## src/rtl/default_chan_block_tx_framer.sv

```systemverilog
// TX framer: parses a header word per packet, inserts HOLD/SOB/EOB tag words around
// the payload and drives the result through a registered two-entry skid output stage.
package rwt_tag_pkg;
   localparam logic [6:0] RWT_TAG_HOLD = 7'h01;
   localparam logic [6:0] RWT_TAG_SOB  = 7'h02;
   localparam logic [6:0] RWT_TAG_EOB  = 7'h03;
endpackage

module default_chan_block_tx_framer
   import rwt_tag_pkg::*;
#(
   parameter int CNT_WIDTH = 32
) (
   input  logic                 clk,
   input  logic                 reset,
   input  logic                 cfg_hold_enabled,
   input  logic                 s_valid,
   output logic                 s_ready,
   input  logic [63:0]          s_data,
   input  logic                 s_last,
   output logic                 m_valid,
   input  logic                 m_ready,
   output logic [63:0]          m_data,
   output logic                 m_tag_valid,
   output logic [6:0]           m_tag_type,
   output logic [CNT_WIDTH-1:0] burst_count,
   output logic [CNT_WIDTH-1:0] underflow_count,
   output logic                 fmt_error
);

   typedef enum logic [2:0] {S_HDR, S_HOLD, S_SOB, S_DATA, S_EOB} state_t;

   state_t               state_q, state_d, after_tags;
   logic                 in_burst_q, in_burst_d;
   logic                 eob_q, eob_d;
   logic                 empty_q, empty_d;
   logic [55:0]          ts_q, ts_d;
   logic [CNT_WIDTH-1:0] burst_q, burst_d;
   logic [CNT_WIDTH-1:0] under_q, under_d;
   logic                 fmt_q, fmt_d;
   logic                 run_q;

   logic                 out_valid_q, out_valid_d;
   logic [63:0]          out_data_q, out_data_d;
   logic                 out_tag_q, out_tag_d;
   logic [6:0]           out_type_q, out_type_d;
   logic                 skid_valid_q, skid_valid_d;
   logic [63:0]          skid_data_q, skid_data_d;
   logic                 skid_tag_q, skid_tag_d;
   logic [6:0]           skid_type_q, skid_type_d;

   logic                 in_valid, in_tag, push_ok, push, s_ready_w;
   logic [6:0]           in_type;
   logic [63:0]          in_data;
   logic                 unused_hdr_bits;

   // Only registered terms gate acceptance, so m_ready never reaches s_ready.
   assign push_ok   = run_q && !skid_valid_q;
   assign s_ready_w = push_ok && (state_q == S_HDR || state_q == S_DATA);
   assign push      = in_valid && push_ok;
   assign unused_hdr_bits = ^s_data[61:56];

   always_comb begin
      state_d    = state_q;
      in_burst_d = in_burst_q;
      eob_d      = eob_q;
      empty_d    = empty_q;
      ts_d       = ts_q;
      burst_d    = burst_q;
      under_d    = under_q;
      fmt_d      = fmt_q;
      in_valid   = 1'b0;
      in_tag     = 1'b0;
      in_type    = '0;
      in_data    = '0;
      after_tags = empty_q ? (eob_q ? S_EOB : S_HDR) : S_DATA;
      case (state_q)
         S_HDR: begin
            if (s_valid && s_ready_w) begin
               eob_d   = s_data[62];
               ts_d    = s_data[55:0];
               empty_d = s_last;
               if (s_last)
                  fmt_d = 1'b1;
               if (s_data[63] && cfg_hold_enabled)
                  state_d = S_HOLD;
               else if (!in_burst_q)
                  state_d = S_SOB;
               else if (s_last)
                  state_d = s_data[62] ? S_EOB : S_HDR;
               else
                  state_d = S_DATA;
            end
         end
         S_HOLD: begin
            in_valid = 1'b1;
            in_tag   = 1'b1;
            in_type  = RWT_TAG_HOLD;
            in_data  = {8'd0, ts_q};
            if (push_ok)
               state_d = in_burst_q ? after_tags : S_SOB;
         end
         S_SOB: begin
            in_valid = 1'b1;
            in_tag   = 1'b1;
            in_type  = RWT_TAG_SOB;
            if (push_ok) begin
               in_burst_d = 1'b1;
               burst_d    = burst_q + 1'b1;
               state_d    = after_tags;
            end
         end
         S_DATA: begin
            in_valid = s_valid;
            in_data  = s_data;
            if (s_valid && push_ok && s_last)
               state_d = eob_q ? S_EOB : S_HDR;
         end
         S_EOB: begin
            in_valid = 1'b1;
            in_tag   = 1'b1;
            in_type  = RWT_TAG_EOB;
            if (push_ok) begin
               in_burst_d = 1'b0;
               state_d    = S_HDR;
            end
         end
         default: state_d = S_HDR;
      endcase
      // Starvation: host owes us data but nothing is queued toward the DAC.
      if (in_burst_q && (state_q == S_HDR || state_q == S_DATA) && !s_valid &&
          !out_valid_q && (under_q != '1))
         under_d = under_q + 1'b1;
   end

   always_comb begin
      out_valid_d  = out_valid_q;
      out_data_d   = out_data_q;
      out_tag_d    = out_tag_q;
      out_type_d   = out_type_q;
      skid_valid_d = skid_valid_q;
      skid_data_d  = skid_data_q;
      skid_tag_d   = skid_tag_q;
      skid_type_d  = skid_type_q;
      if (!out_valid_q || m_ready) begin
         if (skid_valid_q) begin
            out_valid_d  = 1'b1;
            out_data_d   = skid_data_q;
            out_tag_d    = skid_tag_q;
            out_type_d   = skid_type_q;
            skid_valid_d = 1'b0;
         end else begin
            out_valid_d = push;
            if (push) begin
               out_data_d = in_data;
               out_tag_d  = in_tag;
               out_type_d = in_type;
            end
         end
      end else if (push) begin
         skid_valid_d = 1'b1;
         skid_data_d  = in_data;
         skid_tag_d   = in_tag;
         skid_type_d  = in_type;
      end
   end

   always_ff @(posedge clk or posedge reset) begin
      if (reset) begin
         state_q      <= S_HDR;
         in_burst_q   <= 1'b0;
         eob_q        <= 1'b0;
         empty_q      <= 1'b0;
         ts_q         <= '0;
         burst_q      <= '0;
         under_q      <= '0;
         fmt_q        <= 1'b0;
         run_q        <= 1'b0;
         out_valid_q  <= 1'b0;
         out_data_q   <= '0;
         out_tag_q    <= 1'b0;
         out_type_q   <= '0;
         skid_valid_q <= 1'b0;
         skid_data_q  <= '0;
         skid_tag_q   <= 1'b0;
         skid_type_q  <= '0;
      end else begin
         state_q      <= state_d;
         in_burst_q   <= in_burst_d;
         eob_q        <= eob_d;
         empty_q      <= empty_d;
         ts_q         <= ts_d;
         burst_q      <= burst_d;
         under_q      <= under_d;
         fmt_q        <= fmt_d;
         run_q        <= 1'b1;
         out_valid_q  <= out_valid_d;
         out_data_q   <= out_data_d;
         out_tag_q    <= out_tag_d;
         out_type_q   <= out_type_d;
         skid_valid_q <= skid_valid_d;
         skid_data_q  <= skid_data_d;
         skid_tag_q   <= skid_tag_d;
         skid_type_q  <= skid_type_d;
      end
   end

   assign s_ready         = s_ready_w;
   assign m_valid         = out_valid_q;
   assign m_data          = out_data_q;
   assign m_tag_valid     = out_tag_q;
   assign m_tag_type      = out_type_q;
   assign burst_count     = burst_q;
   assign underflow_count = under_q;
   assign fmt_error       = fmt_q;

endmodule

```

## config.mk

```make
export PLATFORM = ihp-sg13g2
export DESIGN_NAME = default_chan_block_tx_framer
export DESIGN_NICKNAME = d
export VERILOG_FILES = /design/src/rtl/default_chan_block_tx_framer.sv
export SDC_FILE = /design/constraint.sdc
export NUM_CORES = 1
export LEC_CHECK = 0
export ABC_AREA = 1
export ABC_CLOCK_PERIOD_IN_PS = 6300
export BUFFER_PORTS_ARGS = -buffer_cell sg13g2_buf_4
export CORE_AREA = 18 18 288 184
export CTS_CLUSTER_DIAMETER = 60
export DETAILED_ROUTE_END_ITERATION = 16
export DIE_AREA = 0 0 306 202
export GPL_TIMING_DRIVEN = 0
export PLACE_DENSITY = 0.82
export SKIP_LAST_GASP = 1
export SLEW_MARGIN = 5
export SYNTH_ARGS = -nofsm -noshare
export SYNTH_HDL_FRONTEND = slang
export SYNTH_SLANG_ARGS = --single-unit
```

## constraint.sdc

```tcl
create_clock -name clk -period 6.3 [get_ports clk]
set_clock_uncertainty 0.2 [all_clocks]
set_input_delay 0.63 -clock clk [delete_from_list [all_inputs] [get_ports clk]]
set_output_delay 0.63 -clock clk [all_outputs]
set_load 0.1 [all_outputs]
```

# ---- Word level (Yosys, flattened, before mapping)
# Cells that the tools add are included.
dict set report word_totals {
  in_bits 70
  output_inout_bits 139
  regBits 274
  wordCells 87
}
dict set report classes {
  n_eq_ne 10
  reduce_logical 28
  bitwise_logic 1
  addsub 2
  mux 29
}
# op n
set op_table {}
lappend op_table {{$mux W64} 2}
lappend op_table {{$pmux W64 S2} 1}
lappend op_table {{$add A32 B1 Y32 const B} 2}
lappend op_table {{$mux W3} 12}
lappend op_table {{$ne A32 B32 Y1 const B} 1}
lappend op_table {{$pmux W3 S5} 1}
lappend op_table {{$mux W7} 2}
lappend op_table {{$logic_and A1 B1 Y1} 11}
lappend op_table {{$mux W1} 8}
lappend op_table {{$reduce_and A2 Y1} 4}
lappend op_table {{$eq A3 B2 Y1 const B} 2}
lappend op_table {{$ne A2 B2 Y1 const B} 3}
lappend op_table {{$pmux W2 S3} 1}
lappend op_table {{$reduce_and A3 Y1} 2}
lappend op_table {{$reduce_bool A2 Y1} 3}
lappend op_table {{$reduce_and A5 Y1} 1}
lappend op_table {{$ne A2 B1 Y1 const B} 2}
lappend op_table {{$pmux W1 S2} 2}
lappend op_table {{$eq A3 B1 Y1 const B} 1}
lappend op_table {{$eq A3 B3 Y1 const B} 1}
lappend op_table {{$logic_not A1 Y1} 3}
lappend op_table {{$logic_not A3 Y1} 1}
lappend op_table {{$reduce_or A3 Y1} 1}
lappend op_table {{$logic_or A1 B1 Y1} 2}
lappend op_table {{$not A1 Y1} 1}

# ---- Longest topological paths before layout
# Gate-level depths: netlist of run 1.
dict set report logic_depth {
  ltp_word 6
  depth_mapped 17
  mapped_depth_nobuf 17
}

# ---- Worst setup path after synthesis of run 1
# OpenSTA, ideal clock, no wires.
dict set report synth_path {
  path_kind {register to register}
  start {register under_q[0], in the netlist underflow_count[0]}
  end {register under_q[1], in the netlist underflow_count[1]}
  synth_period_minus_slack_ns 2.937
  arrival_ns 2.608
  required_time_ns 5.971
  path_stages_with_launch 18
  setup_time_ns 0.129
  slack_ns 3.363
  n_path_buf 3
  cell_sequence {dfrbpq_1 -> nand3_1 -> nor3_2 -> nand4_1 -> nor3_2 -> nand4_1 -> nor3_2 -> nand4_1 -> nor3_2 -> nand4_1 -> nor3_2 -> nand3_1 -> buf_4 -> nand2_2 -> buf_8 -> buf_16 -> nand2_1 -> o21ai_1}
}
dict set report synth_between {
  elab_chain_cells 2
  elab_cells_between_ends 3
  cone_classes {add/sub (1); eq/ne (1); reduce/logical (1)}
}
# element line
set synth_lines {}
lappend synth_lines {{start, declared} 39} ;# logic [CNT_WIDTH-1:0] under_q, under_d;
lappend synth_lines {{start signal, assigned} 194} ;# under_q <= under_d;
lappend synth_lines {{branches (longest 2 deep; another with $add A32 B1 Y32)} --}
# Several ways; the timed one is not identified.
# A chain may end at the register's enable or synchronous reset.

# ---- Worst setup path after layout of run 1
dict set report layout_path {
  start {register under_q[1], in the netlist underflow_count[1]}
  end {register under_q[2], in the netlist underflow_count[2]}
}
# The elaborated chain is that of the path after synthesis.

==> qor.yml, run 1 <==
yosys:
  synth-seq-area-share_pct: 59.66
  synth_cells: 1178
  synth_comb_area_leader: "compound AO/OA/AOI/OAI gates"
  synth_cell_types: 28
  synth_compound_area_share_pct: 13.67
  synth-simple-area-share_pct: 13.48
  ys_warn_count: 1
  postSynthAreaPerCell_um2: 18.40
  synthMuxAreaShare_pct: 5.524
  synth_seq_cells: 264
  syn_area_um2: 21680
  synthXorXnorAreaFrac_pct: 2.946
clocking:
  cts_sinks: 264
  clk_latency_ns: 0.31
  ctsLongestPathBuffers: 3
  htreeDepth: 3
  cts_buffers: 44
  ctsHoldBuffers: 0
  cts_setup_buffers: 0
  tritoncts: "done"
  ctsResizeCount: 0
  cts-root-buf: "buf_8"
  clkTransAtPathRegs_ns: 0.02
critical_path:
  startpoint_type: "flop"
  crit_type: "reg2reg"
  cp.required_ns: 6.28
  path_max_fanout: 8
  end_kind: "flop"
  crit_arrival_ns: 3.46
  critPathLaunch: "underflow_count[1]"
  reg2reg_from: "underflow_count[1]"
job:
  drv_cap: 0
timing:
  rsz0062_at_grt: "no"
  finalHoldViolCount: 0
  min_period_ns: 3.480
  finalCritPeriodShare_pct: 55.23
  finalSetupViolCount: 0
  fanout_violations: 0
  max_freq_mhz: 287.4
  slew_violations: 0
  slew_headroom_pct: 77.27
  tightest_slew_ns: 0.5699
grt:
  antenna_found_initial: 0
  first_global_vias: 10260
  grtUsageTotal_pct: 10.55
  grt_max_degree: 9
  grt_pass1_wl_um: 76910
  grt.overflow.total: 0
hold_path:
  hp-start: "burst_count[31]"
  holdCritPathClass: "reg2reg"
die:
  die_h_um: 202
  die_x_um: 306
  tap_cells: 0
  start_util_pct: 49.45
  io_pins: 209
  core-area_um2: 43850
  rows: 43
  dieArea_um2: 61810
pwr:
  peakVddDrop_v: 0.004964
  cellLeakagePower_nw: 1238
  power.total_w: 0.006969
  powerDensity_nw_per_um2: 252.4
layout:
  area_growth_pct: 27.36
  diodes: 0
  drive_gt1_share_pct: 17.37
  finalInstanceArea_um2: 27610
  final_common_cell: "dfrbpq_1"
  final_nets: 1616
  most-common-layout-cells: "264 x dfrbpq_1, 205 x buf_4, 187 x buf_1, 149 x nor2_1, 122 x nand2_1"
detailed_routing:
  finalWirelength_um: 51010
  vias: 9937
  ant_nets: 0
  route.detailed.drc: 0
  vias_per_cell: 6.394
  firstDrtPassIters: 5
  drtIter0Drc: 469
  wl_per_cell_um: 32.83
placement:
  place_congestion: 0.5269
  portBuffers: 203
  dpl.hpwl_um: 39660
  placed_area_um2: 25490
run_status:
  status: "finished, final reports clean"
[power breakdown]
part / switching (W) / internal (W)
registers: 0.000223 / 0.00310
logic: 0.00139 / 0.000669
clock network: 0.000523 / 0.00106
[through the flow]
step | hold WS [ns] | setup WS [ns] | utilization, % | cells | setup TNS, ns
3_3_place_gp | 0.07051 | -0.9444 | 56.23 | 1385 | -228.89
6_report | 0.07312 | 2.820 | 62.97 | 1554 | 0
5_1_grt | 0.08502 | 2.446 | 62.97 | 1554 | 0
2_1_floorplan | 0.07611 | 0.8035 | - | 1182 | 0
3_5_place_dp | 0.07319 | 2.808 | 58.14 | 1500 | 0
4_1_cts | 0.07948 | 2.808 | 62.97 | 1554 | 0
[flip-flops by register name, indices dropped and copies added (netlist names), 2 cells and up]
register	cells
underflow_count	32
m_data	64
burst_count	32
m_tag_type	2
skid_type_q	2
ts_q	56
state_q	3
skid_data_q	64
[worst max-delay path: stages, from the launching register on]
cell and delay [ns]:
dfrbpq_1 0.23, nand3_1 0.17, nor3_2 0.16, nand4_1 0.19, nor3_2 0.14, nand4_1 0.28, nor3_2 0.17, nand4_1 0.20
nor3_2 0.17, nand4_1 0.23, nor3_2 0.18, nand3_1 0.11, buf_4 0.12, nand2_2 0.04, buf_8 0.08, buf_1 0.22
buf_16 0.14, buf_1 0.17, nand2_1 0.10, o21ai_1 0.05
[final timing paths]
kind	end	slack [ns]	depth (start not counted)
min in group asynchronous	state_q[2]	0.77	4
max	underflow_count[2]	2.82	19
max reg2reg	underflow_count[2]	2.82	19
max in group asynchronous	underflow_count[1]	4.39	6
min reg2reg	burst_count[31]	0.07	1
min	burst_count[31]	0.07	1
[cells by family after synthesis]
kind of cell | Yosys count
other cells | 2
flops | 264
compound gates | 292
mux | 66
buf+inv | 144
xor+xnor | 44
simple gates | 366
[metal layers]
| layer | routed length (um) | part of all wire [%] | GRT usage, % |
|---|---|---|---|
| Metal5 | 0 | 0 | 0 |
| Metal3 | 23530 | 46 | 17.62 |
| Metal2 | 26260 | 51 | 25.32 |
| Metal4 | 1221 | 2.4 | 0 |
[cells in the mapped netlist]
cell	instances	share of area, %
tielo	1	0.033
nand2b_1	4	0.17
a21oi_1	79	3.3
mux2_1	66	5.5
a22oi_1	60	3.0
nand3_1	28	1.2
inv_1	67	1.7
nor2b_1	15	0.63
o21ai_1	96	4.0
nor2_1	149	5.0
buf_8	2	0.22
a21o_1	57	3.3
buf_1	72	2.4
and3_1	2	0.12
dfrbpq_1	264	60
and2_1	3	0.13
nor4_1	2	0.10
buf_4	2	0.13
nor4_2	1	0.10
tiehi	1	0.033
xor2_1	9	0.60
nand4_1	17	0.85
nand2_2	2	0.10
nor3_2	5	0.38
buf_16	1	0.21
nor3_1	16	0.67
nand2_1	122	4.1
xnor2_1	35	2.3
[layout make-up]
cell class                 count  area, um2
tie                            6      43.55
buffer                        77      644.1
multi-input combinational    768       7724
inverter                      67      364.7
timing repair buffer         318       3781
clock inverter                 3      25.40
fill                        2112      16240
sequential                   264      12930
clock buffer                  51       2096
Note: power is estimated with default switching activity, not from simulation.
==> inputs of run 2 (changes only) <==
--- a/config.mk
+++ b/config.mk
@@ -5,13 +5,13 @@
 export SDC_FILE = /design/constraint.sdc
 export NUM_CORES = 1
 export LEC_CHECK = 0
-export ABC_AREA = 1
-export ABC_CLOCK_PERIOD_IN_PS = 6300
+export ABC_AREA = 0
+export ABC_CLOCK_PERIOD_IN_PS = 3300
 export BUFFER_PORTS_ARGS = -buffer_cell sg13g2_buf_4
-export CORE_AREA = 18 18 288 184
+export CORE_AREA = 18 18 289 184
 export CTS_CLUSTER_DIAMETER = 60
 export DETAILED_ROUTE_END_ITERATION = 16
-export DIE_AREA = 0 0 306 202
+export DIE_AREA = 0 0 307 202
 export GPL_TIMING_DRIVEN = 0
 export PLACE_DENSITY = 0.82
 export SKIP_LAST_GASP = 1
==> constraint.sdc (replaced) <==
create_clock -name clk -period 3.3 [get_ports clk]
set_clock_uncertainty 0.2 [all_clocks]
set_input_delay 0.33 -clock clk [delete_from_list [all_inputs] [get_ports clk]]
set_output_delay 0.33 -clock clk [all_outputs]
set_load 0.1 [all_outputs]
==> run 2 against run 1 <==
Combinational power rose by 47%. Clock power rose by 85%. Largest power group unchanged. Core utilization rose by 1.4 points. Critical path type unchanged. Setup slack got worse by 2.0 ns. Wire length fell by 4.6%. Die area rose by 0.33%. Highest routed layer is now Metal5.
==> qor.yml, run 2 <==
hold_path:
  hp-start: "s_data[58]"
  min_to: "skid_data_q[58]"
  holdCritPathClass: "in2reg"
  whs_path_depth: 3
die:
  die_x_um: 307
  io_pins: 209
  dieArea_um2: 62010
  core-area_um2: 44000
  tap_cells: 0
  die_h_um: 202
  start_util_pct: 49.53
  rows: 43
grt:
  antenna_found_initial: 0
  first_global_vias: 10240
  grt.overflow.total: 0
  grt_max_degree: 9
  grtUsageTotal_pct: 10.01
  grt_pass1_wl_um: 73840
clocking:
  cts_sinks: 264
  ctsLongestPathBuffers: 3
  clkTransAtPathRegs_ns: 0.03
  ctsResizeCount: 0
  cts_buffers: 43
  tritoncts: "done"
  htreeDepth: 3
  clk_latency_ns: 0.31
  cts-root-buf: "buf_8"
placement:
  dpl.hpwl_um: 37490
  portBuffers: 201
  placed_area_um2: 25570
  post-place-ws_ns: 0.8165
  place_congestion: 0.5176
detailed_routing:
  drtIter0Drc: 451
  ant_nets: 0
  route.detailed.drc: 0
  finalWirelength_um: 48640
  firstDrtPassIters: 7
  vias: 9536
  wl_per_cell_um: 32.65
  vias_per_cell: 6.400
layout:
  diodes: 0
  final_common_cell: "dfrbpq_1"
  multi_input_area_um2: 7904
  finalInstanceArea_um2: 28330
  drive_gt1_share_pct: 19.40
  area_growth_pct: 29.99
  most-common-layout-cells: "264 x dfrbpq_1, 206 x buf_4, 175 x buf_1, 162 x nand2_1, 137 x o21ai_1"
  final_nets: 1551
  fillers: 2013
  regArea_um2: 12930
pwr:
  power.total_w: 0.01165
  powerDensity_nw_per_um2: 411.2
  cellLeakagePower_nw: 1231
  peakVddDrop_v: 0.01364
timing:
  slew_headroom_pct: 84.21
  fin_hold_ws_ns: 0.02403
  max_freq_mhz: 405.3
  finalCritPeriodShare_pct: 74.77
  fin_ws_ns: 0.8325
  min_period_ns: 2.467
  rsz0062_at_grt: "no"
  final.setup.tns_ns: 0
  fanout_violations: 0
  tightest_slew_ns: 0.3959
  slew_violations: 0
  finalSetupViolCount: 0
  finalHoldViolCount: 0
yosys:
  synth-seq-area-share_pct: 59.34
  syn_area_um2: 21800
  synth_top_area_share_pct: 59.34
  postSynthAreaPerCell_um2: 20.29
  yosysMostFrequentCell: "dfrbpq_1"
  yosys.area.top_type: "dfrbpq_1"
  ys_warn_count: 1
  synth_cell_types: 33
  synth_cells: 1074
  synth_seq_cells: 264
  synth.area.top_cells: "dfrbpq_1 59%, mux2_1 11%, o21ai_1 5.7%"
  ys_top_cells_by_count: "264 x dfrbpq_1, 162 x nand2_1, 137 x o21ai_1"
  synthFlopType: "dfrbpq_1"
critical_path:
  startpoint_type: "flop"
  reg2reg_depth: 12
  reg2reg_from: "state_q[0]"
  end_kind: "flop"
  crit_type: "reg2reg"
  cp.required_ns: 3.29
  path_max_fanout: 8
  worstReg2RegEnd: "m_data[14]"
  critPathLaunch: "state_q[0]"
  worst-r2r-setup-slack_ns: 0.83
  crit_arrival_ns: 2.45
job:
  drv_cap: 0
run_status:
  status: "finished, final reports clean"
run 2: where the power goes:
part,total (W),switching [W],internal [W]
registers,0.00568,0.000298,0.00538
logic,0.00303,0.00184,0.00119
clock network,0.00293,0.000974,0.00196
run 2: repair_timing:
item | in CTS | in global routing
setup buffers | 0 | 0
endpoints found under the hold margin | 32 | 11
hold buffers | 32 | 11
run 2: cell type report:
| class | count | share of cell area [%] |
|---|---|---|
| Buffer | 90 | 3.048 |
| Clock buffer | 49 | 7.153 |
| Clock inverter | 5 | 0.1153 |
| Inverter | 15 | 0.2946 |
| Multi-Input combinational cell | 703 | 27.89 |
| Sequential cell | 264 | 45.65 |
| Tie cell | 6 | 0.1537 |
| Timing Repair Buffer | 358 | 15.70 |
run 2: cell families (layout without fill, tap and decap cells):
family	count (synthesis)	in the layout	share of synthesized area, %
AND/OR/NAND/NOR	299	299	11.97
other	2	6	0.06660
flip-flops	264	264	59.34
XOR/XNOR	55	55	3.663
AO/OA/AOI/OAI	215	215	9.464
multiplexers	134	134	11.16
buffers and inverters	105	517	4.337
run 2: through the flow:
stage	std cells	utilization, %
2_1_floorplan	1078	-
3_3_place_gp	1279	56.23
3_5_place_dp	1393	58.11
4_1_cts	1479	63.98
5_1_grt	1490	64.39
6_report	1490	64.39
run 2: metal layers:
layer | vias to the layer above | GRT usage (%) | wire, um
Metal5 | - | 0 | 7
Metal4 | 2 | 0.04767 | 909
Metal3 | 175 | 17.54 | 23120
Metal2 | 4566 | 22.92 | 24600
Metal1 | 4793 | - | -
run 2: worst max path at each step:
stage                                end  slack (ns)
after CTS                     m_data[16]        0.79
after global placement        m_data[40]       -0.73
final                         m_data[14]        0.83
after detailed placement      m_data[18]        0.82
after floorplan           burst_count[0]        0.31
after global routing          m_data[12]        0.60
run 2: worst max-delay path, stage by stage (launching register included):
cell	delay, ns
dfrbpq_1	0.19
buf_8	0.08
buf_1	0.16
or3_1	0.17
and3_1	0.13
a21oi_1	0.09
a21oi_1	0.08
buf_1	0.17
buf_4	0.15
buf_1	0.26
buf_2	0.18
buf_1	0.25
mux2_1	0.22
==> inputs of run 3 (changes only) <==
--- a/config.mk
+++ b/config.mk
@@ -6,14 +6,14 @@
 export NUM_CORES = 1
 export LEC_CHECK = 0
 export ABC_AREA = 0
-export ABC_CLOCK_PERIOD_IN_PS = 3300
+export ABC_CLOCK_PERIOD_IN_PS = 2090
 export BUFFER_PORTS_ARGS = -buffer_cell sg13g2_buf_4
 export CORE_AREA = 18 18 289 184
 export CTS_CLUSTER_DIAMETER = 60
 export DETAILED_ROUTE_END_ITERATION = 16
 export DIE_AREA = 0 0 307 202
 export GPL_TIMING_DRIVEN = 0
-export PLACE_DENSITY = 0.82
+export PLACE_DENSITY = 0.85
 export SKIP_LAST_GASP = 1
 export SLEW_MARGIN = 5
 export SYNTH_ARGS = -nofsm -noshare
==> constraint.sdc (replaced) <==
create_clock -name clk -period 2.09 [get_ports clk]
set_clock_uncertainty 0.2 [all_clocks]
set_input_delay 0.209 -clock clk [delete_from_list [all_inputs] [get_ports clk]]
set_output_delay 0.209 -clock clk [all_outputs]
set_load 0.1 [all_outputs]
==> run 3 against run 2 <==
Combinational power rose by 62%. Worst hold slack improved by 0.021 ns. First-iteration DRC count rose by 20%. Sequential cell count did not move. Via count rose by 1.1%. Largest power group unchanged.
==> qor.yml, run 3 (synthesis gave the netlist of run 2 again) <==
clocking:
  cts_sinks: 264
  clkTransAtPathRegs_ns: 0.03
  cts_buffers: 44
  clk_latency_ns: 0.31
  tritoncts: "done"
  cts-root-buf: "buf_8"
  ctsLongestPathBuffers: 3
  htreeDepth: 3
timing:
  max_freq_mhz: 504.3
  finalHoldViolCount: 0
  fanout_violations: 0
  fin_hold_ws_ns: 0.04476
  finalSetupViolCount: 0
  slew_violations: 0
  slew_headroom_pct: 85.41
  final.setup.tns_ns: 0
  finalCritPeriodShare_pct: 94.88
  rsz0062_at_grt: "yes"
  tightest_slew_ns: 0.3658
  min_period_ns: 1.983
pwr:
  cellLeakagePower_nw: 1221
  peakVddDrop_v: 0.009379
  powerDensity_nw_per_um2: 642.3
critical_path:
  cp.required_ns: 2.05
  crit_arrival_ns: 1.95
  end_kind: "flop"
  startpoint_type: "flop"
  path_max_fanout: 8
  critPathLaunch: "skid_valid_q"
  crit_type: "reg2reg"
  reg2reg_from: "skid_valid_q"
layout:
  drive_gt1_share_pct: 21.30
  final_common_cell: "dfrbpq_1"
  most-common-layout-cells: "264 x dfrbpq_1, 215 x buf_4, 162 x nand2_1, 150 x buf_1, 137 x o21ai_1"
  final_nets: 1580
  diodes: 0
  fillers: 1919
  area_growth_pct: 32.53
  finalInstanceArea_um2: 28890
die:
  die_x_um: 307
  rows: 43
  dieArea_um2: 62010
  io_pins: 209
  tap_cells: 0
  start_util_pct: 49.53
  core-area_um2: 44000
  die_h_um: 202
hold_path:
  holdCritPathClass: "in2reg"
  hp-start: "s_valid"
detailed_routing:
  drtIter0Drc: 542
  vias_per_cell: 6.341
  vias: 9645
  ant_nets: 0
  wl_per_cell_um: 32.65
  route.detailed.drc: 0
  firstDrtPassIters: 4
  finalWirelength_um: 49660
job:
  drv_cap: 0
placement:
  placed_area_um2: 25580
  portBuffers: 201
  dpl.hpwl_um: 37740
  place_congestion: 0.5208
grt:
  grtUsageTotal_pct: 10.33
  grt_pass1_wl_um: 76460
  grt_max_degree: 9
  grt.overflow.total: 0
  first_global_vias: 10340
  antenna_found_initial: 0
run_status:
  status: "finished, final reports clean"
-- run 3: cell type report --
type	instances	area [um2]	area share, %
plain buffers	90	876.4	3.034
tie cells	6	43.55	0.1507
clock buffers	49	2027	7.016
repair buffers	386	4950	17.13
flip-flops and latches	264	12930	44.77
inverters	15	87.09	0.3015
multi-input cells	703	7913	27.39
clock inverters	8	58.06	0.2010
-- run 3: final timing paths --
kind,end,slack (ns),depth (start not counted)
worst min register to register,burst_count[31],0.08,1
worst max-delay path,skid_data_q[59],0.11,12
worst max register to register,skid_data_q[59],0.11,12
max in group asynchronous,skid_data_q[24],0.83,6
worst min-delay path,underflow_count[0],0.04,4
min in group asynchronous,m_tag_valid,0.11,3
-- run 3: what timing repair did --
item	in CTS	in global routing
pin swaps	3	2
resized for setup	23	18
setup buffers	2	3
endpoints found under the hold margin	128	0
gates cloned	0	0
hold buffers	66	0
endpoints found under the setup margin	106	115
-- run 3: report_power, final --
group / total [W] / switching (W) / internal, W
registers: 0.00898 / 0.000474 / 0.00850
clock network: 0.00467 / 0.00156 / 0.00310
logic: 0.00491 / 0.00294 / 0.00197
-- run 3: per-layer routing --
metal | global-route usage [%] | wire, um | vias up
Metal1 | - | - | 4859
Metal2 | 24.02 | 25240 | 4600
Metal3 | 17.77 | 23440 | 184
Metal4 | 0.08172 | 977 | 2
Metal5 | 0 | 3 | -
-- run 3: stage by stage --
| stage | total power (W) | setup slack [ns] | std cells | util (%) |
|---|---|---|---|---|
| floorplan | 0.01225 | 0.09579 | 1078 | - |
| global placement | 0.01339 | -0.3300 | 1279 | 56.24 |
| detailed placement | 0.01373 | -0.3546 | 1393 | 58.12 |
| CTS | 0.01853 | 0.005693 | 1518 | 65.49 |
| global route | 0.01915 | -0.004260 | 1521 | 65.65 |
| finish | 0.01856 | 0.1070 | 1521 | 65.65 |
-- run 3: worst max-delay path, stage by stage, from the launching register on --
cell and delay (ns):
dfrbpq_1 0.18, buf_8 0.08, buf_2 0.12, nand2b_1 0.11, buf_4 0.10, nor2_1 0.06
nand4_1 0.20, buf_4 0.14, buf_1 0.12, buf_4 0.14, buf_1 0.14, buf_4 0.14
o21ai_1 0.11
